Note: the PDK is modified. The flow below ran on ASAP7 with modified .lib files, in which the cells' delays, pin capacitances and power were randomly rescaled. The results are therefore not those of the original ASAP7. The other PDK files (.lef, .gds, wire RC) are unchanged.

File: src/rtl/fsm_monitor_pkg.sv
// Shared types for the FSM transition monitor: record layout, stuck-detector states
// and the drop counter ceiling. FSM_MONITOR_TIMESTAMP_EN adds the delta field.
package fsm_monitor_pkg;

  localparam int DEF_STATE_W = 2;
  localparam int DEF_TS_W    = 16;

  localparam int         DROP_CNT_W   = 8;
  localparam logic [7:0] DROP_CNT_MAX = 8'hFF;

  typedef enum logic {
    RUN   = 1'b0,
    STUCK = 1'b1
  } stuck_state_e;

  typedef struct packed {
    logic [DEF_STATE_W-1:0] from;
    logic [DEF_STATE_W-1:0] to;
`ifdef FSM_MONITOR_TIMESTAMP_EN
    logic [DEF_TS_W-1:0]    delta;
`endif
  } fsm_trans_rec_t;

endpackage

File: src/rtl/fsm_monitor_fifo.sv
// Synchronous record FIFO with a registered head: head and empty come straight from flops,
// so nothing on the read side is combinational from pop.
module fsm_monitor_fifo
  import fsm_monitor_pkg::*;
#(
  parameter int  DEPTH = 8,
  parameter type rec_t = fsm_trans_rec_t
) (
  input  logic clk,
  input  logic rst,
  input  logic push,
  input  rec_t din,
  input  logic pop,
  output logic full,
  output logic empty,
  output rec_t head
);

  localparam int PTR_W = $clog2(DEPTH);

  rec_t             mem [DEPTH];
  logic [PTR_W-1:0] wr_ptr;
  logic [PTR_W-1:0] rd_ptr;
  logic [PTR_W-1:0] rd_ptr_nxt;
  logic [PTR_W:0]   count;
  logic [PTR_W:0]   count_nxt;
  logic             push_acc;
  logic             bypass;
  rec_t             head_nxt;

  assign full     = (count == (PTR_W+1)'(DEPTH));
  assign push_acc = push && (!full || pop);
  // The incoming record becomes the head when it lands in an otherwise drained FIFO.
  assign bypass   = push_acc && (count == (PTR_W+1)'(pop));

  always_comb begin
    count_nxt  = count + (PTR_W+1)'(push_acc) - (PTR_W+1)'(pop);
    rd_ptr_nxt = rd_ptr + PTR_W'(pop);
    head_nxt   = head;
    if (count_nxt != '0) begin
      if (bypass) head_nxt = din;
      else        head_nxt = mem[rd_ptr_nxt];
    end
  end

  always_ff @(posedge clk) begin
    if (rst) begin
      count  <= '0;
      wr_ptr <= '0;
      rd_ptr <= '0;
      empty  <= 1'b1;
      head   <= '0;
    end else begin
      count  <= count_nxt;
      rd_ptr <= rd_ptr_nxt;
      if (push_acc) wr_ptr <= wr_ptr + PTR_W'(1);
      empty  <= (count_nxt == '0);
      head   <= head_nxt;
    end
  end

  always_ff @(posedge clk) begin
    if (push_acc) mem[wr_ptr] <= din;
  end

endmodule

File: src/rtl/fsm_transition_monitor.sv
// Passive monitor of an FSM's state/next_state: records each transition into a FIFO
// and flags long dwells. FSM_MONITOR_TIMESTAMP_EN builds the dwell counter and stuck flag.
module fsm_transition_monitor
  import fsm_monitor_pkg::*;
#(
  parameter int STATE_W     = 2,
  parameter int DEPTH       = 8,
  parameter int TS_W        = 16,
  parameter int STUCK_LIMIT = 1024
) (
  input  logic               clk,
  input  logic               rst,
  input  logic [STATE_W-1:0] state,
  input  logic [STATE_W-1:0] next_state,
  input  logic               clear,
  output logic               rec_valid,
  input  logic               rec_ready,
  output logic [STATE_W-1:0] rec_from,
  output logic [STATE_W-1:0] rec_to,
  output logic [TS_W-1:0]    rec_delta,
  output logic               overflow,
  output logic [7:0]         drop_count,
  output logic               stuck
);

  typedef struct packed {
    logic [STATE_W-1:0] from;
    logic [STATE_W-1:0] to;
`ifdef FSM_MONITOR_TIMESTAMP_EN
    logic [TS_W-1:0]    delta;
`endif
  } rec_t;

  logic evt_p0;
  logic pop_p0;
  logic drop_p0;
  logic full_p0;
  logic empty_p1;
  rec_t rec_p0;
  rec_t head_p1;

  // Stage p0: event detection on the observed FSM's inputs
  assign evt_p0  = !rst && (next_state != state);
  assign pop_p0  = rec_valid && rec_ready;
  assign drop_p0 = evt_p0 && full_p0 && !pop_p0;

`ifdef FSM_MONITOR_TIMESTAMP_EN
  localparam logic [TS_W-1:0] STUCK_AT = TS_W'(STUCK_LIMIT - 1);

  logic [TS_W-1:0] dwell_p0;
  logic            stuck_arm_q;
  stuck_state_e    stuck_q;
  stuck_state_e    stuck_nxt;

  function automatic logic [TS_W-1:0] sat_inc(input logic [TS_W-1:0] v);
    return (v == '1) ? v : v + TS_W'(1);
  endfunction

  always_ff @(posedge clk) begin
    if (rst || evt_p0) dwell_p0 <= '0;
    else               dwell_p0 <= sat_inc(dwell_p0);
  end

  // A clear silences the detector for the remainder of the current dwell period.
  always_ff @(posedge clk) begin
    if (rst || evt_p0) stuck_arm_q <= 1'b1;
    else if (clear)    stuck_arm_q <= 1'b0;
  end

  always_ff @(posedge clk) begin
    if (rst) stuck_q <= RUN;
    else     stuck_q <= stuck_nxt;
  end

  always_comb begin
    stuck_nxt = stuck_q;
    case (stuck_q)
      RUN:     if (!evt_p0 && !clear && stuck_arm_q && (dwell_p0 == STUCK_AT)) stuck_nxt = STUCK;
      STUCK:   if (evt_p0 || clear) stuck_nxt = RUN;
      default: stuck_nxt = RUN;
    endcase
  end

  always_comb begin
    stuck = (stuck_q == STUCK);
  end

  always_comb begin
    rec_p0.from  = state;
    rec_p0.to    = next_state;
    rec_p0.delta = sat_inc(dwell_p0);
  end

  assign rec_delta = head_p1.delta;
`else
  always_comb begin
    rec_p0.from = state;
    rec_p0.to   = next_state;
  end

  assign rec_delta = '0;
  assign stuck     = 1'b0;
`endif

  // Stage p1: buffered records, head registered inside the FIFO
  fsm_monitor_fifo #(
    .DEPTH (DEPTH),
    .rec_t (rec_t)
  ) u_fifo (
    .clk   (clk),
    .rst   (rst),
    .push  (evt_p0),
    .din   (rec_p0),
    .pop   (pop_p0),
    .full  (full_p0),
    .empty (empty_p1),
    .head  (head_p1)
  );

  assign rec_valid = !empty_p1;
  assign rec_from  = head_p1.from;
  assign rec_to    = head_p1.to;

  // A drop coinciding with clear counts as the first drop after the clear.
  always_ff @(posedge clk) begin
    if (rst) begin
      overflow   <= 1'b0;
      drop_count <= '0;
    end else if (clear) begin
      overflow   <= drop_p0;
      drop_count <= drop_p0 ? 8'd1 : 8'd0;
    end else if (drop_p0) begin
      overflow <= 1'b1;
      if (drop_count != DROP_CNT_MAX) drop_count <= drop_count + 8'd1;
    end
  end

endmodule

File: config.mk
export PLATFORM = asap7
export DESIGN_NAME = fsm_transition_monitor
export DESIGN_NICKNAME = d
export VERILOG_FILES = /design/src/rtl/fsm_monitor_pkg.sv /design/src/rtl/fsm_monitor_fifo.sv /design/src/rtl/fsm_transition_monitor.sv
export SDC_FILE = /design/constraint.sdc
export NUM_CORES = 1
export LEC_CHECK = 0
export BC_NLDM_LIB_FILES = /design/modified/asap7sc7p5t_AO_RVT_FF_nldm_211120.lib /design/modified/asap7sc7p5t_INVBUF_RVT_FF_nldm_220122.lib /design/modified/asap7sc7p5t_OA_RVT_FF_nldm_211120.lib /design/modified/asap7sc7p5t_SIMPLE_RVT_FF_nldm_211120.lib /design/modified/asap7sc7p5t_SEQ_RVT_FF_nldm_220123.lib
export BUFFER_PORTS_ARGS = -buffer_cell BUFx4_ASAP7_75t_R
export CORE_AREA = 1.2 1.2 14 14.2
export CORNER = BC
export CTS_BUF_LIST = BUFx8_ASAP7_75t_R BUFx16f_ASAP7_75t_R
export DETAILED_ROUTE_END_ITERATION = 8
export DIE_AREA = 0 0 15.2 15.4
export PLACE_DENSITY_LB_ADDON = 0.05
export SETUP_SLACK_MARGIN = 10.0
export SYNTH_ARGS = -nofsm -noshare
export SYNTH_HDL_FRONTEND = slang
export SYNTH_HIERARCHICAL = 1
export SYNTH_MINIMUM_KEEP_SIZE = 0
export SYNTH_SLANG_ARGS = --single-unit
export TNS_END_PERCENT = 30
File: constraint.sdc
# times in ps, capacitances in fF
create_clock -name clk -period 315 [get_ports clk]
set_input_delay 31.5 -clock clk [delete_from_list [all_inputs] [get_ports clk]]
set_output_delay 31.5 -clock clk [all_outputs]
set_load 0.5 [all_outputs]
File: asap7_excerpts/config.mk
# From asap7/config.mk (excerpt)
# The design's config.mk overrides what is set with ?=.
export DONT_USE_CELLS          = *x1p*_ASAP7* *xp*_ASAP7*
export DONT_USE_CELLS          += SDF* ICG*
export IO_PLACER_H             ?= M4
export IO_PLACER_V             ?= M5
export PLACE_DENSITY ?= 0.60
export MIN_ROUTING_LAYER       ?= M2
export MIN_CLK_ROUTING_LAYER   ?= M4
export MAX_ROUTING_LAYER       ?= M7
File: asap7_excerpts/tech.lef
# From asap7/lef/asap7_tech_1x_201209.lef (excerpt)
LAYER M1
  TYPE ROUTING ;
  DIRECTION VERTICAL ;
  PITCH 0.036 ;
  WIDTH 0.018 ;
END M1
LAYER M2
  TYPE ROUTING ;
  DIRECTION HORIZONTAL ;
  WIDTH 0.018 ;
  PITCH 0.045 0.036 ;
END M2
LAYER M3
  TYPE ROUTING ;
  DIRECTION VERTICAL ;
  PITCH 0.036 ;
  WIDTH 0.018 ;
END M3
LAYER M4
  TYPE ROUTING ;
  DIRECTION HORIZONTAL ;
  PITCH 0.048 ;
  WIDTH 0.024 ;
END M4
LAYER M5
  TYPE ROUTING ;
  DIRECTION VERTICAL ;
  PITCH 0.048 ;
  WIDTH 0.024 ;
END M5
LAYER M6
  TYPE ROUTING ;
  DIRECTION HORIZONTAL ;
  PITCH 0.064 ;
  WIDTH 0.032 ;
END M6
LAYER M7
  TYPE ROUTING ;
  DIRECTION VERTICAL ;
  PITCH 0.064 ;
  WIDTH 0.032 ;
  TYPE ROUTING ;
  DIRECTION VERTICAL ;
END M7
# From asap7/lef/asap7sc7p5t_28_R_1x_220121a.lef (excerpt)
SITE asap7sc7p5t
  CLASS CORE ;
  SIZE 0.054 BY 0.270 ;
END asap7sc7p5t
File: asap7_excerpts/setRC.tcl
# From asap7/setRC.tcl (excerpt)
# kohm/um and fF/um, for estimates until the routed wires are extracted.
set_layer_rc -layer M2 -resistance 4.62311E-02 -capacitance 1.84542E-01
set_layer_rc -layer M3 -resistance 3.63251E-02 -capacitance 1.53955E-01
set_layer_rc -layer M4 -resistance 2.03083E-02 -capacitance 1.89434E-01
set_layer_rc -layer M5 -resistance 1.93005E-02 -capacitance 1.71593E-01
set_layer_rc -layer M6 -resistance 1.18619E-02 -capacitance 1.76146E-01
set_layer_rc -layer M7 -resistance 1.25311E-02 -capacitance 1.47030E-01
set_wire_rc -signal -resistance 3.23151E-02 -capacitance 1.73323E-01
set_wire_rc -clock -resistance 5.13971E-02 -capacitance 1.44549E-01
File: asap7_excerpts/modified/cells.lib
/* modified .lib: these are not the original PDK's values */
/* An excerpt, not the whole library; the values are the modified ones that the flow read. Cells:
   for some kinds of gate, the type with the most instances after synthesis of run 1. It also covers
   part of the worst setup path after layout of run 1. Some of that path's arcs have their delay
   table, with only the index points near the path's slews and loads. Of an arc's conditions, only
   those that set its delay on the path are kept. The other tables are samples, cut to their first
   index points. Units and nominal conditions, the same in each file, are given once. Other cells,
   attributes and tables are omitted. */
/* /design/modified/asap7sc7p5t_AO_RVT_FF_nldm_211120.lib (modified) */
library (asap7sc7p5t_AO_RVT_FF_nldm_211120) {
  delay_model : table_lookup;
  capacitive_load_unit (1,ff);
  leakage_power_unit : "1pW";
  time_unit : "1ps";
  voltage_unit : "1V";
  input_threshold_pct_fall : 50;
  input_threshold_pct_rise : 50;
  nom_voltage : 0.77;
  output_threshold_pct_fall : 50;
  output_threshold_pct_rise : 50;
  slew_lower_threshold_pct_fall : 10;
  slew_lower_threshold_pct_rise : 10;
  slew_upper_threshold_pct_fall : 90;
  slew_upper_threshold_pct_rise : 90;
  lu_table_template (delay_template_7x7_x1) {
    variable_1 : input_net_transition;
    variable_2 : total_output_net_capacitance;
  }
  power_lut_template (power_template_7x7_x1) {
    variable_1 : input_transition_time;
    variable_2 : total_output_net_capacitance;
  }
  cell (AO21x1_ASAP7_75t_R) {
    area : 0.08748;
    leakage_power () {
      value : 72.9934;
    }
    pin (Y) {
      direction : output;
      function : "(A1 * A2) + (B)";
      internal_power () {
        related_pin : "B";
        when : "(!A1 * !A2)";
        rise_power (power_template_7x7_x1) {
          index_1 ("5, 10, 20");
          index_2 ("0.72, 1.44");
          values ( \
            "0.125809, 0.131727", \
            "0.119768, 0.124638", \
            "0.116231, 0.120646" \
          );
        }
      }
    }
    pin (A1) {
      direction : input;
      capacitance : 0.483606;
      rise_capacitance : 0.483606;
      fall_capacitance : 0.477046;
    }
    pin (A2) {
      direction : input;
      capacitance : 0.494655;
      rise_capacitance : 0.494655;
      fall_capacitance : 0.494521;
    }
    pin (B) {
      direction : input;
      capacitance : 0.494881;
      rise_capacitance : 0.488918;
      fall_capacitance : 0.494881;
    }
  }
  cell (AO221x1_ASAP7_75t_R) {
    area : 0.1458;
    pin (Y) {
      direction : output;
      function : "(A1 * A2) + (B1 * B2) + (C)";
      timing () {
        related_pin : "C";
        timing_sense : positive_unate;
        timing_type : combinational;
        when : "(A1 * !A2 * B1 * !B2)";
        cell_fall (delay_template_7x7_x1) {
          index_1 ("20, 40, 80");
          index_2 ("0.72, 1.44, 2.88");
          values ( \
            "29.483, 32.5899, 37.7561", \
            "34.1335, 37.3045, 42.5861", \
            "41.1482, 44.4721, 49.8722" \
          );
        }
      }
    }
    pin (A1) {
      direction : input;
      capacitance : 0.40903;
      rise_capacitance : 0.403166;
      fall_capacitance : 0.40903;
    }
    pin (A2) {
      direction : input;
      capacitance : 0.382365;
      rise_capacitance : 0.380147;
      fall_capacitance : 0.382365;
    }
    pin (B1) {
      direction : input;
      capacitance : 0.444939;
      rise_capacitance : 0.444928;
      fall_capacitance : 0.444939;
    }
    pin (B2) {
      direction : input;
      capacitance : 0.419317;
      rise_capacitance : 0.419317;
      fall_capacitance : 0.415359;
    }
    pin (C) {
      direction : input;
      capacitance : 0.416841;
      rise_capacitance : 0.410817;
      fall_capacitance : 0.416841;
    }
  }
}
/* /design/modified/asap7sc7p5t_INVBUF_RVT_FF_nldm_220122.lib (modified) */
library (asap7sc7p5t_INVBUF_RVT_FF_nldm_211120) {
  lu_table_template (delay_template_7x7_x1) {
    variable_1 : input_net_transition;
    variable_2 : total_output_net_capacitance;
  }
  cell (BUFx2_ASAP7_75t_R) {
    area : 0.0729;
    leakage_power () {
      value : 120.9;
    }
    pin (Y) {
      direction : output;
      function : "A";
    }
    pin (A) {
      direction : input;
      capacitance : 0.611665;
      rise_capacitance : 0.611665;
      fall_capacitance : 0.611308;
    }
  }
  cell (BUFx3_ASAP7_75t_R) {
    area : 0.08748;
    pin (Y) {
      direction : output;
      function : "A";
      timing () {
        related_pin : "A";
        timing_sense : positive_unate;
        timing_type : combinational;
        cell_rise (delay_template_7x7_x1) {
          index_1 ("20, 40");
          index_2 ("5.76, 11.52, 23.04");
          values ( \
            "20.1905, 25.4019, 35.5864", \
            "23.8199, 29.1227, 39.2621" \
          );
        }
      }
    }
    pin (A) {
      direction : input;
      capacitance : 0.735124;
      rise_capacitance : 0.734968;
      fall_capacitance : 0.735124;
    }
  }
  cell (INVx1_ASAP7_75t_R) {
    area : 0.04374;
    leakage_power () {
      value : 31.9639;
    }
    pin (Y) {
      direction : output;
      function : "!A";
      timing () {
        related_pin : "A";
        timing_sense : negative_unate;
        timing_type : combinational;
        cell_rise (delay_template_7x7_x1) {
          index_1 ("5, 10, 20");
          index_2 ("0.72, 1.44");
          values ( \
            "3.50068, 4.83177", \
            "4.49689, 5.96524", \
            "5.90671, 7.85713" \
          );
        }
      }
    }
    pin (A) {
      direction : input;
      capacitance : 0.608507;
      rise_capacitance : 0.608473;
      fall_capacitance : 0.608507;
    }
  }
}
/* /design/modified/asap7sc7p5t_OA_RVT_FF_nldm_211120.lib (modified) */
library (asap7sc7p5t_OA_RVT_FF_nldm_211120) {
  lu_table_template (delay_template_7x7_x1) {
    variable_1 : input_net_transition;
    variable_2 : total_output_net_capacitance;
  }
  cell (OA21x2_ASAP7_75t_R) {
    area : 0.10206;
    leakage_power () {
      value : 157.463;
    }
    pin (Y) {
      direction : output;
      function : "(A1 * B) + (A2 * B)";
    }
    pin (A1) {
      direction : input;
      capacitance : 0.686376;
      rise_capacitance : 0.677233;
      fall_capacitance : 0.686376;
    }
    pin (A2) {
      direction : input;
      capacitance : 0.719824;
      rise_capacitance : 0.719824;
      fall_capacitance : 0.719747;
    }
    pin (B) {
      direction : input;
      capacitance : 0.706316;
      rise_capacitance : 0.706316;
      fall_capacitance : 0.69847;
    }
  }
  cell (OAI22x1_ASAP7_75t_R) {
    area : 0.1458;
    pin (Y) {
      direction : output;
      function : "(!A1 * !A2) + (!B1 * !B2)";
      timing () {
        related_pin : "A2";
        timing_sense : negative_unate;
        timing_type : combinational;
        when : "(!A1 * B1 * !B2)";
        cell_rise (delay_template_7x7_x1) {
          index_1 ("10, 20, 40");
          index_2 ("0.72, 1.44");
          values ( \
            "8.6042, 10.516", \
            "10.7672, 13.2271", \
            "13.8254, 17.0161" \
          );
        }
      }
    }
    pin (A1) {
      direction : input;
      capacitance : 1.32938;
      rise_capacitance : 1.31123;
      fall_capacitance : 1.32938;
    }
    pin (A2) {
      direction : input;
      capacitance : 1.48206;
      rise_capacitance : 1.48206;
      fall_capacitance : 1.481;
    }
    pin (B1) {
      direction : input;
      capacitance : 1.22587;
      rise_capacitance : 1.22434;
      fall_capacitance : 1.22587;
    }
    pin (B2) {
      direction : input;
      capacitance : 1.38668;
      rise_capacitance : 1.38668;
      fall_capacitance : 1.36842;
    }
  }
}
/* /design/modified/asap7sc7p5t_SIMPLE_RVT_FF_nldm_211120.lib (modified) */
library (asap7sc7p5t_SIMPLE_RVT_FF_nldm_250407) {
  lu_table_template (delay_template_7x7) {
    variable_1 : input_net_transition;
    variable_2 : total_output_net_capacitance;
  }
  power_lut_template (power_template_7x7) {
    variable_1 : input_transition_time;
    variable_2 : total_output_net_capacitance;
  }
  cell (AND2x2_ASAP7_75t_R) {
    area : 0.08748;
    cell_leakage_power : 83.1644;
    leakage_power () {
      value : 83.1644;
    }
    pin (Y) {
      direction : output;
      function : "(A * B)";
    }
    pin (A) {
      direction : input;
      capacitance : 0.531595;
      rise_capacitance : 0.531595;
      fall_capacitance : 0.520982;
    }
    pin (B) {
      direction : input;
      capacitance : 0.54239;
      rise_capacitance : 0.541571;
      fall_capacitance : 0.54239;
    }
  }
  cell (AND2x4_ASAP7_75t_R) {
    area : 0.1458;
    pin (Y) {
      direction : output;
      function : "(A * B)";
      timing () {
        related_pin : "B";
        timing_sense : positive_unate;
        timing_type : combinational;
        cell_fall (delay_template_7x7) {
          index_1 ("5, 10");
          index_2 ("2.88, 5.76, 11.52, 23.04");
          values ( \
            "17.4326, 20.3198, 25.257, 34.3097", \
            "19.5768, 22.4592, 27.4047, 36.4728" \
          );
        }
      }
    }
    pin (A) {
      direction : input;
      capacitance : 1.06059;
      rise_capacitance : 1.06059;
      fall_capacitance : 1.03934;
    }
    pin (B) {
      direction : input;
      capacitance : 1.02206;
      rise_capacitance : 1.02025;
      fall_capacitance : 1.02206;
    }
  }
  cell (MAJx2_ASAP7_75t_R) {
    area : 0.13122;
    cell_leakage_power : 184.012;
    leakage_power () {
      value : 184.012;
    }
    pin (Y) {
      direction : output;
      function : "(A * B) + (A * C) + (B * C)";
      timing () {
        related_pin : "A";
        timing_sense : positive_unate;
        timing_type : combinational;
        cell_rise (delay_template_7x7) {
          index_1 ("5, 10");
          index_2 ("1.44, 2.88, 5.76");
          values ( \
            "15.9085, 18.3698, 22.5803", \
            "17.2911, 19.7486, 23.9488" \
          );
        }
      }
    }
    pin (A) {
      direction : input;
      capacitance : 0.745901;
      rise_capacitance : 0.745901;
      fall_capacitance : 0.745555;
    }
    pin (B) {
      direction : input;
      capacitance : 1.41329;
      rise_capacitance : 1.4008;
      fall_capacitance : 1.41329;
    }
    pin (C) {
      direction : input;
      capacitance : 1.21708;
      rise_capacitance : 1.2142;
      fall_capacitance : 1.21708;
    }
  }
  cell (NAND2x1_ASAP7_75t_R) {
    area : 0.08748;
    cell_leakage_power : 102.232;
    leakage_power () {
      value : 102.232;
    }
    pin (Y) {
      direction : output;
      function : "(!A) + (!B)";
      timing () {
        related_pin : "A";
        timing_sense : negative_unate;
        timing_type : combinational;
        cell_rise (delay_template_7x7) {
          index_1 ("5, 10");
          index_2 ("0.72, 1.44");
          values ( \
            "7.59984, 9.56206", \
            "9.2061, 11.18" \
          );
        }
      }
    }
    pin (A) {
      direction : input;
      capacitance : 0.884764;
      rise_capacitance : 0.884764;
      fall_capacitance : 0.857154;
    }
    pin (B) {
      direction : input;
      capacitance : 0.886051;
      rise_capacitance : 0.884731;
      fall_capacitance : 0.886051;
    }
  }
  cell (NOR2x1_ASAP7_75t_R) {
    area : 0.08748;
    cell_leakage_power : 76.6077;
    leakage_power () {
      value : 76.6077;
    }
    pin (Y) {
      direction : output;
      function : "(!A * !B)";
      timing () {
        related_pin : "A";
        timing_sense : negative_unate;
        timing_type : combinational;
        cell_rise (delay_template_7x7) {
          index_1 ("5, 10");
          index_2 ("0.72, 1.44, 2.88");
          values ( \
            "8.3746, 10.7062, 15.2666", \
            "9.87886, 12.2849, 16.8681" \
          );
        }
      }
      internal_power () {
        related_pin : "B";
        rise_power (power_template_7x7) {
          index_1 ("5, 10, 20");
          index_2 ("0.72, 1.44");
          values ( \
            "0.792577, 0.810893", \
            "0.772212, 0.787402", \
            "0.768614, 0.776321" \
          );
        }
      }
    }
    pin (A) {
      direction : input;
      capacitance : 1.12212;
      rise_capacitance : 1.08433;
      fall_capacitance : 1.12212;
    }
    pin (B) {
      direction : input;
      capacitance : 1.13732;
      rise_capacitance : 1.13732;
      fall_capacitance : 1.1353;
    }
  }
  cell (OR2x2_ASAP7_75t_R) {
    area : 0.08748;
    cell_leakage_power : 106.799;
    leakage_power () {
      value : 106.799;
    }
    pin (Y) {
      direction : output;
      function : "(A) + (B)";
    }
    pin (A) {
      direction : input;
      capacitance : 0.528189;
      rise_capacitance : 0.51659;
      fall_capacitance : 0.528189;
    }
    pin (B) {
      direction : input;
      capacitance : 0.526279;
      rise_capacitance : 0.526279;
      fall_capacitance : 0.525753;
    }
  }
  cell (OR4x1_ASAP7_75t_R) {
    area : 0.10206;
    pin (Y) {
      direction : output;
      function : "(A) + (B) + (C) + (D)";
      timing () {
        related_pin : "D";
        timing_sense : positive_unate;
        timing_type : combinational;
        cell_fall (delay_template_7x7) {
          index_1 ("10, 20");
          index_2 ("0.72, 1.44");
          values ( \
            "33.6287, 37.3094", \
            "35.5566, 39.2475" \
          );
        }
      }
    }
    pin (A) {
      direction : input;
      capacitance : 0.604376;
      rise_capacitance : 0.604376;
      fall_capacitance : 0.60295;
    }
    pin (B) {
      direction : input;
      capacitance : 0.564553;
      rise_capacitance : 0.553972;
      fall_capacitance : 0.564553;
    }
    pin (C) {
      direction : input;
      capacitance : 0.563347;
      rise_capacitance : 0.551693;
      fall_capacitance : 0.563347;
    }
    pin (D) {
      direction : input;
      capacitance : 0.580008;
      rise_capacitance : 0.567336;
      fall_capacitance : 0.580008;
    }
  }
  cell (TIELOx1_ASAP7_75t_R) {
    area : 0.04374;
    cell_leakage_power : 1.9621;
    leakage_power () {
      value : 1.9621;
    }
    pin (L) {
      direction : output;
      function : "0";
    }
  }
  cell (XNOR2x2_ASAP7_75t_R) {
    area : 0.16038;
    cell_leakage_power : 126.579;
    leakage_power () {
      value : 126.579;
    }
    pin (Y) {
      direction : output;
      function : "(A * B) + (!A * !B)";
    }
    pin (A) {
      direction : input;
      capacitance : 0.822502;
      rise_capacitance : 0.817631;
      fall_capacitance : 0.822502;
    }
    pin (B) {
      direction : input;
      capacitance : 0.770898;
      rise_capacitance : 0.770898;
      fall_capacitance : 0.697845;
    }
  }
  cell (XOR2x2_ASAP7_75t_R) {
    area : 0.16038;
    pin (Y) {
      direction : output;
      function : "(A * !B) + (!A * B)";
      timing () {
        related_pin : "B";
        timing_sense : non_unate;
        timing_type : combinational;
        cell_fall (delay_template_7x7) {
          index_1 ("40, 80");
          index_2 ("1.44, 2.88");
          values ( \
            "22.5449, 24.8082", \
            "27.5907, 29.9688" \
          );
        }
      }
    }
    pin (A) {
      direction : input;
      capacitance : 0.756828;
      rise_capacitance : 0.698226;
      fall_capacitance : 0.756828;
    }
    pin (B) {
      direction : input;
      capacitance : 0.822122;
      rise_capacitance : 0.822122;
      fall_capacitance : 0.817152;
    }
  }
}
/* /design/modified/asap7sc7p5t_SEQ_RVT_FF_nldm_220123.lib (modified) */
library (asap7sc7p5t_SEQ_RVT_FF_nldm_220123) {
  lu_table_template (delay_template_7x7) {
    variable_1 : input_net_transition;
    variable_2 : total_output_net_capacitance;
  }
  power_lut_template (passive_power_template_7x1) {
    variable_1 : input_transition_time;
  }
  cell (DFFHQNx1_ASAP7_75t_R) {
    area : 0.2916;
    leakage_power () {
      value : 194.4;
    }
    pin (QN) {
      direction : output;
      function : "IQN";
      timing () {
        related_pin : "CLK";
        timing_sense : non_unate;
        timing_type : rising_edge;
        cell_rise (delay_template_7x7) {
          index_1 ("10, 20");
          index_2 ("0.72, 1.44");
          values ( \
            "40.9802, 44.7984", \
            "43.9544, 47.821" \
          );
        }
      }
    }
    pin (CLK) {
      direction : input;
      capacitance : 0.495909;
      rise_capacitance : 0.491577;
      fall_capacitance : 0.495909;
      internal_power () {
        when : "(!D * !QN)";
        fall_power (passive_power_template_7x1) {
          index_1 ("5, 10");
          values ( \
            "0.839429, 0.832653" \
          );
        }
      }
    }
    pin (D) {
      direction : input;
      capacitance : 0.590282;
      rise_capacitance : 0.590282;
      fall_capacitance : 0.588293;
    }
    ff (IQN,IQNN) {
      clocked_on : "CLK";
      next_state : "!D";
    }
  }
}
(results with the modified .lib)
The excerpt's cells in the synthesized netlist of run 1
Cells by type
  DFFHQNx1: number 56, total area 16.330 µm²
  INVx1: number 47, total area 2.056 µm²
  AO21x1: number 38, total area 3.324 µm²
  NOR2x1: number 30, total area 2.624 µm²
  BUFx2: number 28, total area 2.041 µm²
  AND2x2: number 24, total area 2.100 µm²
  NAND2x1: number 22, total area 1.925 µm²
  OA21x2: number 20, total area 2.041 µm²
  AO221x1: number 8, total area 1.166 µm²
  OR2x2: number 8, total area 0.700 µm²
  XNOR2x2: number 7, total area 1.123 µm²
  BUFx3: number 6, total area 0.525 µm²
  OAI22x1: number 4, total area 0.583 µm²
  OR4x1: number 4, total area 0.408 µm²
  MAJx2: number 2, total area 0.262 µm²
  XOR2x2: number 1, total area 0.160 µm²
  AND2x4: number 1, total area 0.146 µm²
  TIELOx1: number 1, total area 0.044 µm²
  other types (26): number 85, total area 10.498 µm²
  total: number 392, total area 48.056 µm²

Slew, load and delay along the final worst setup path of run 1
Loads are pin plus wire capacitance. Wire resistance can move a delay away from a plain table lookup.
Start of the path
  path type: reg2reg
  clock arrival at the launching flip-flop: 38.7 ps
Arcs
  DFFHQNx1: pins CLK to QN, edge in and out rise to rise, input wire delay 0.0 ps, input slew 15.3 ps, output load 0.72 fF, arc delay 42.5 ps, output arrival 81.2 ps
  INVx1: pins A to Y, edge in and out rise to fall, input wire delay 0.1 ps, input slew 14.3 ps, output load 1.48 fF, arc delay 6.1 ps, output arrival 87.4 ps
  INVx1: pins A to Y, edge in and out fall to rise, input wire delay 0.2 ps, input slew 7.5 ps, output load 1.30 fF, arc delay 5.1 ps, output arrival 92.6 ps
  AND2x2: pins B to Y, edge in and out rise to rise, input wire delay 0.1 ps, input slew 6.9 ps, output load 5.50 fF, arc delay 27.6 ps, output arrival 120.3 ps
  BUFx3: pins A to Y, edge in and out rise to rise, input wire delay 1.0 ps, input slew 27.4 ps, output load 22.86 fF, arc delay 31.3 ps, output arrival 152.6 ps
  XOR2x2: pins B to Y, edge in and out rise to fall, input wire delay 2.0 ps, input slew 54.3 ps, output load 2.00 fF, arc delay 25.2 ps, output arrival 179.8 ps
  AND2x4: pins B to Y, edge in and out fall to fall, input wire delay 0.2 ps, input slew 9.6 ps, output load 8.13 fF, arc delay 23.2 ps, output arrival 203.1 ps
  AO221x1: pins C to Y, edge in and out fall to fall, input wire delay 2.5 ps, input slew 20.8 ps, output load 0.76 fF, arc delay 29.8 ps, output arrival 235.4 ps
  OR4x1: pins D to Y, edge in and out fall to fall, input wire delay 0.1 ps, input slew 10.8 ps, output load 1.13 fF, arc delay 35.8 ps, output arrival 271.4 ps
  OA211x2: pins C to Y, edge in and out fall to fall, input wire delay 0.1 ps, input slew 15.4 ps, output load 2.02 fF, arc delay 30.5 ps, output arrival 302.0 ps
  OAI22x1: pins A2 to Y, edge in and out fall to rise, input wire delay 0.4 ps, input slew 12.5 ps, output load 0.68 fF, arc delay 9.0 ps, output arrival 311.4 ps
At the end point
  arrival time: 311.5 ps
  data required time: 342.6 ps
  setup slack: 31.1 ps

(results with the modified .lib)
==> results of run 1 <==
-- sequential cells by signal, indices dropped and copies added (netlist names) --
| register | cells |
|---|---|
| drop_count | 8 |
| u_fifo/count | 4 |
| u_fifo/empty | 1 |
| u_fifo/mem | 32 |
| u_fifo/head | 4 |
| overflow | 1 |
| u_fifo/rd_ptr | 3 |
| u_fifo/wr_ptr | 3 |
-- cell type report --
class	count	area [µm²]	area share, %
repair buffers	31	3.02	5.73
clock buffers	5	0.875	1.66
well taps	94	2.74	5.20
inverters	48	2.11	4.01
clock inverters	3	0.292	0.553
flip-flops and latches	56	16.3	31.0
tie cells	17	0.744	1.41
multi-input cells	250	26.6	50.5
-- metal layers --
layer  share of wire (%)  global-route usage [%]  up-vias
M6                     0                       0        0
M4                   6.9                    1.88       23
M7                     0                       0        -
M2                    45                    14.0     1785
M5                   1.8                    1.23        0
M3                    46                    10.8      125
M1                     -                       -     1336
-- cell usage after synthesis (all sizes together) (4+ instances only) --
| library cell | n | area, µm² |
|---|---|---|
| AO21 | 38 | 3.32 |
| DFFHQN | 56 | 16.3 |
| BUF | 37 | 2.97 |
| OAI21 | 5 | 0.583 |
| AND2 | 25 | 2.25 |
| OA21 | 20 | 2.04 |
| XNOR2 | 8 | 1.30 |
| NAND2 | 22 | 1.92 |
| NOR2 | 30 | 2.62 |
| AND4 | 9 | 0.962 |
| OR2 | 8 | 0.700 |
| AOI21 | 7 | 0.816 |
| OR3 | 10 | 0.933 |
| AND3 | 15 | 1.33 |
| AOI221 | 5 | 1.02 |
| OR4 | 4 | 0.408 |
| AO221 | 8 | 1.17 |
| OA211 | 8 | 0.933 |
| OAI22 | 4 | 0.583 |
| INV | 48 | 2.11 |
-- path summary, 6_finish.rpt --
kind | startpoint | to | slack (ps) | cells past startpoint
max | u_fifo/empty | u_fifo/head[2] | 31 | 10
min | rst | u_fifo/wr_ptr[0] | 9 | 2
max reg2reg | u_fifo/empty | u_fifo/head[2] | 31 | 10
min reg2reg | overflow | overflow | 40 | 1
-- cell usage in the layout, fill, tap and decap left out, types with 3 or more instances in the layout --
master	Yosys	layout
AND2x2	24	24
AND3x1	14	14
AND4x1	6	6
AND4x2	3	3
AO21x1	38	38
AO221x1	8	8
AOI211x1	3	3
AOI21x1	7	7
AOI221x1	5	5
BUFx3	6	10
BUFx4	0	21
BUFx8	0	5
DFFHQNx1	56	56
INVx1	47	47
NAND2x1	22	22
NOR2x1	30	30
OA211x2	8	8
OA21x2	20	20
OAI21x1	5	5
OAI22x1	4	4
OR2x2	8	8
OR3x1	8	8
OR4x1	4	4
OR5x1	3	3
TIELOx1	1	17
XNOR2x2	7	7
-- logic make-up (layout without fill, tap and decap cells) --
group                      count (synthesis)  in the layout  share of synthesized area [%]
AOI/OAI and AO/OA                        107            107                           25.7
adders and majority gates                  3              3                          0.971
buffers and inverters                     85             87                           10.6
DFF                                       56             56                           34.0
xor gates and xnor gates                   9              9                           3.03
and+or+nand+nor                          131            131                           25.6
other                                      1             17                         0.0910
-- critical path: stages (launching register included) --
cell and delay (ps):
DFFHQNx1 43, INVx1 6, INVx1 5, AND2x2 28
BUFx3 31, XOR2x2 25, AND2x4 23, AO221x1 30
OR4x1 36, OA211x2 31, OAI22x1 9
-- power by group --
group	total [mW]	leakage, nW	internal [mW]	switching (mW)
clock network	0.212	1.28	0.114	0.0981
logic	0.422	27.1	0.239	0.182
registers	0.477	10.7	0.425	0.0520
==> impl_metrics.ini, run 1 <==
[cts]
postCtsHoldBufs = 0
cts.sinks = 56
postCtsSetupRepairBufs = 0
cts_tree = done
cts_buffer_depth = 2
clkTransAtPathRegs_ps = 16
ctsHtreeMaxLevel = 2
cts_root_buf = BUFx8
cts_buffers = 5
cts.repair.resized = 0
clock_latency_ps = 39

[detailed_routing]
vias = 3269
drt_first_pass_iters = 4
drt-m2-wl_um = 493
drcViolationCount = 0
wl_m4_um = 75
via_per_inst = 6.49
wl_mm = 1.09
wl_m3_um = 498
drt_iter0_markers = 87
ant_nets = 0
wl_per_cell_um = 2.16

[finish]
area_growth_pct = 9.68
fin_nets = 418
final_util_pct = 32.6
drive_above_1_share_pct = 29.5
instances_no_fill = 504
n_antenna_cell = 0
n_fill_cell = 797
fin_area_um2 = 52.7

[flow_run]
drv_cap = 0

[yosys]
synth_area_um2 = 48.1
synthDistinctLibCells = 44
ys_ff_latch = 56
yosysWarnings = 33
synth_cells = 392
ys.flop_type = DFFHQNx1
ys_async_sr_fraction_pct = 0
yosysSeqAreaShare_pct = 34.0
synth.avg_cell_area_um2 = 0.123

[global_routing]
grt_max_degree = 29
grt_pass1_vias = 3025
track_usage_pct = 5.73
grt-ovfl-total = 0
grt_pass1_wl_mm = 1.68

[placement]
io_buffers = 21
dp_slack_ps = 23.6
dp.cells = 496
place_area_um2 = 51.5
gp_congestion = 0.537
hpwl_um = 820

[worst_setup_path]
path_class = reg -> reg
path_max_fanout = 28
start_kind = register
crit_arrival_ps = 311
critPathCaptureType = register
critPathRequiredTime_ps = 343

[floorplanning]
io_pins = 39
start_util_pct = 29.7
dieArea_um2 = 234
core_area_um2 = 162
die-height_um = 15.4
num_rows = 47
die_w_um = 15.2

[pwr]
p_per_area_nw_per_um2 = 21100
finalPower_mw = 1.11
leakage_nw = 39.1
ir_worst_vdd_mv = 4.68

[timing]
min_period_ps = 284
worst_slew_pin_slew_ps = 80.7
fmaxAchievable_mhz = 3520
rsz0062_at_grt = no
drv_slew = 0
min_period_over_period_pct = 90.1
fin_setup_tns_ps = 0
setup_violations = 0
worst_hold_slack_ps = 8.52
skew_ps = 2.54
fin_ws_ps = 31.1
max_slew_margin_pct = 74.8
hold_viol_final = 0

[worst_hold_path]
hold_class = in -> reg

[status]
status = finished, final reports clean
No activity file was read; power rests on OpenSTA's default activity.
==> run 2, diff against run 1 <==
CORE_AREA = 1 1 13.8 14   (was 1.2 1.2 14 14.2)
DIE_AREA = 0 0 14.8 15   (was 0 0 15.2 15.4)
SETUP_SLACK_MARGIN = 2.0   (was 10.0)
clock period = 290 ps   (was 315 ps; I/O delays follow)
(results with the modified .lib)
==> run 2 against run 1 <==
Net effect: total power up 11%; via count up 2.8%; sequential power up 8.0%; critical path type unchanged; critical endpoint unchanged; largest power group unchanged.
==> impl_metrics.ini, run 2 (synthesis results as in run 1) <==
[global_routing]
grt_pass1_vias = 3098
grt_pass1_wl_mm = 1.66
grt-ovfl-total = 0
track_usage_pct = 6.11
grt_max_degree = 30

[timing]
drv_slew = 0
min_period_ps = 269
min_period_over_period_pct = 92.7
setup_violations = 0
skew_ps = 3.16
hold_viol_final = 0
worst_hold_slack_ps = 15.8
fin_setup_tns_ps = 0
fmaxAchievable_mhz = 3720
rsz0062_at_grt = no
max_slew_margin_pct = 75.5
worst_slew_pin_slew_ps = 78.5

[cts]
clkTransAtPathRegs_ps = 17
cts_buffer_depth = 2
cts_buffers = 5
ctsHtreeMaxLevel = 2
clock_latency_ps = 40
postCtsHoldBufs = 0
cts.sinks = 56
cts_tree = done
cts.repair.resized = 0
postCtsSetupRepairBufs = 0
cts_root_buf = BUFx8

[worst_setup_path]
path_class = reg -> reg
critPathCaptureType = register
path_max_fanout = 5
critPathRequiredTime_ps = 318
crit_arrival_ps = 296
start_kind = register

[floorplanning]
core_area_um2 = 162
die-height_um = 15
io_pins = 39
start_util_pct = 29.7
num_rows = 47
dieArea_um2 = 222
die_w_um = 14.8

[pwr]
finalPower_mw = 1.23
leakage_nw = 40.2
p_per_area_nw_per_um2 = 22800
ir_worst_vdd_mv = 4.84

[detailed_routing]
via_per_inst = 6.59
wl_mm = 1.09
drt_first_pass_iters = 4
drcViolationCount = 0
wl_m4_um = 65
wl_m3_um = 498
wl_per_cell_um = 2.13
ant_nets = 0
vias = 3360
drt-m2-wl_um = 496
top_layer = M5
drt_iter0_markers = 61

[finish]
n_fill_cell = 798
mostFrequentLayoutCell = DFFHQNx1
fin_nets = 424
drive_above_1_share_pct = 30.8
layout_common_cells = DFFHQNx1 (56), INVx1 (46), AO21x1 (38)
final_util_pct = 33.3
fin_area_um2 = 53.9
n_antenna_cell = 0
largest-register = u_fifo/mem
top_regs = u_fifo/mem (32), drop_count (8)
area_growth_pct = 12.2
largest_reg_flops = 32

[placement]
gp_congestion = 0.538
place_area_um2 = 52.2
io_buffers = 21
hpwl_um = 827

[worst_hold_path]
hold_class = in -> reg

[flow_run]
drv_cap = 0

[status]
status = finished, final reports clean
[run 2: final timing paths]
path                      from        endpoint  slack (ps)  depth (start not counted)
setup / recovery  u_fifo/empty  u_fifo/head[2]          21                         12
hold / removal           clear   drop_count[0]          16                          3
setup reg to reg  u_fifo/empty  u_fifo/head[2]          21                         12
hold reg to reg       overflow        overflow          40                          1
[run 2: area by class of cell]
class / count / area [µm²] / area share (%)
inverter: 48 / 2.13 / 3.95
tie: 17 / 0.744 / 1.38
sequential: 56 / 16.3 / 30.3
multi-input combinational: 250 / 26.7 / 49.5
tap: 94 / 2.74 / 5.08
clock inverter: 3 / 0.787 / 1.46
clock buffer: 5 / 0.875 / 1.62
timing repair buffer: 37 / 3.60 / 6.68
[run 2: worst max-delay path, stage by stage, from the launching register on]
cell and delay (ps):
DFFHQNx1 41, INVx1 7, INVx1 6, AND2x4 22
XNOR2x1 14, OR2x2 27, FAx1 18, XNOR2x2 21
XNOR2x2 22, NOR2x1 8, AND4x2 36, NAND2x1 19
OAI22x1 13
[run 2: metrics by stage]
stage,instances,setup WS (ps)
after floorplan,408,2.25
after global placement,502,7.12
after detailed placement,502,5.82
after CTS,510,9.56
after global routing,510,11.7
final,510,21.3
[run 2: where the power goes]
group / internal, mW / switching, mW / leakage [nW]
clock: 0.128 / 0.114 / 1.36
sequential: 0.461 / 0.0541 / 10.7
combinational: 0.271 / 0.203 / 28.1
total: 0.860 / 0.371 / 40.2
[run 2: per-layer routing]
metal / track usage [%] / vias up
M4: 1.76 / 28
M2: 15.3 / 1859
M1: - / 1347
M6: 0 / 0
M3: 11.2 / 126
M7: 0 / -
M5: 1.64 / 0
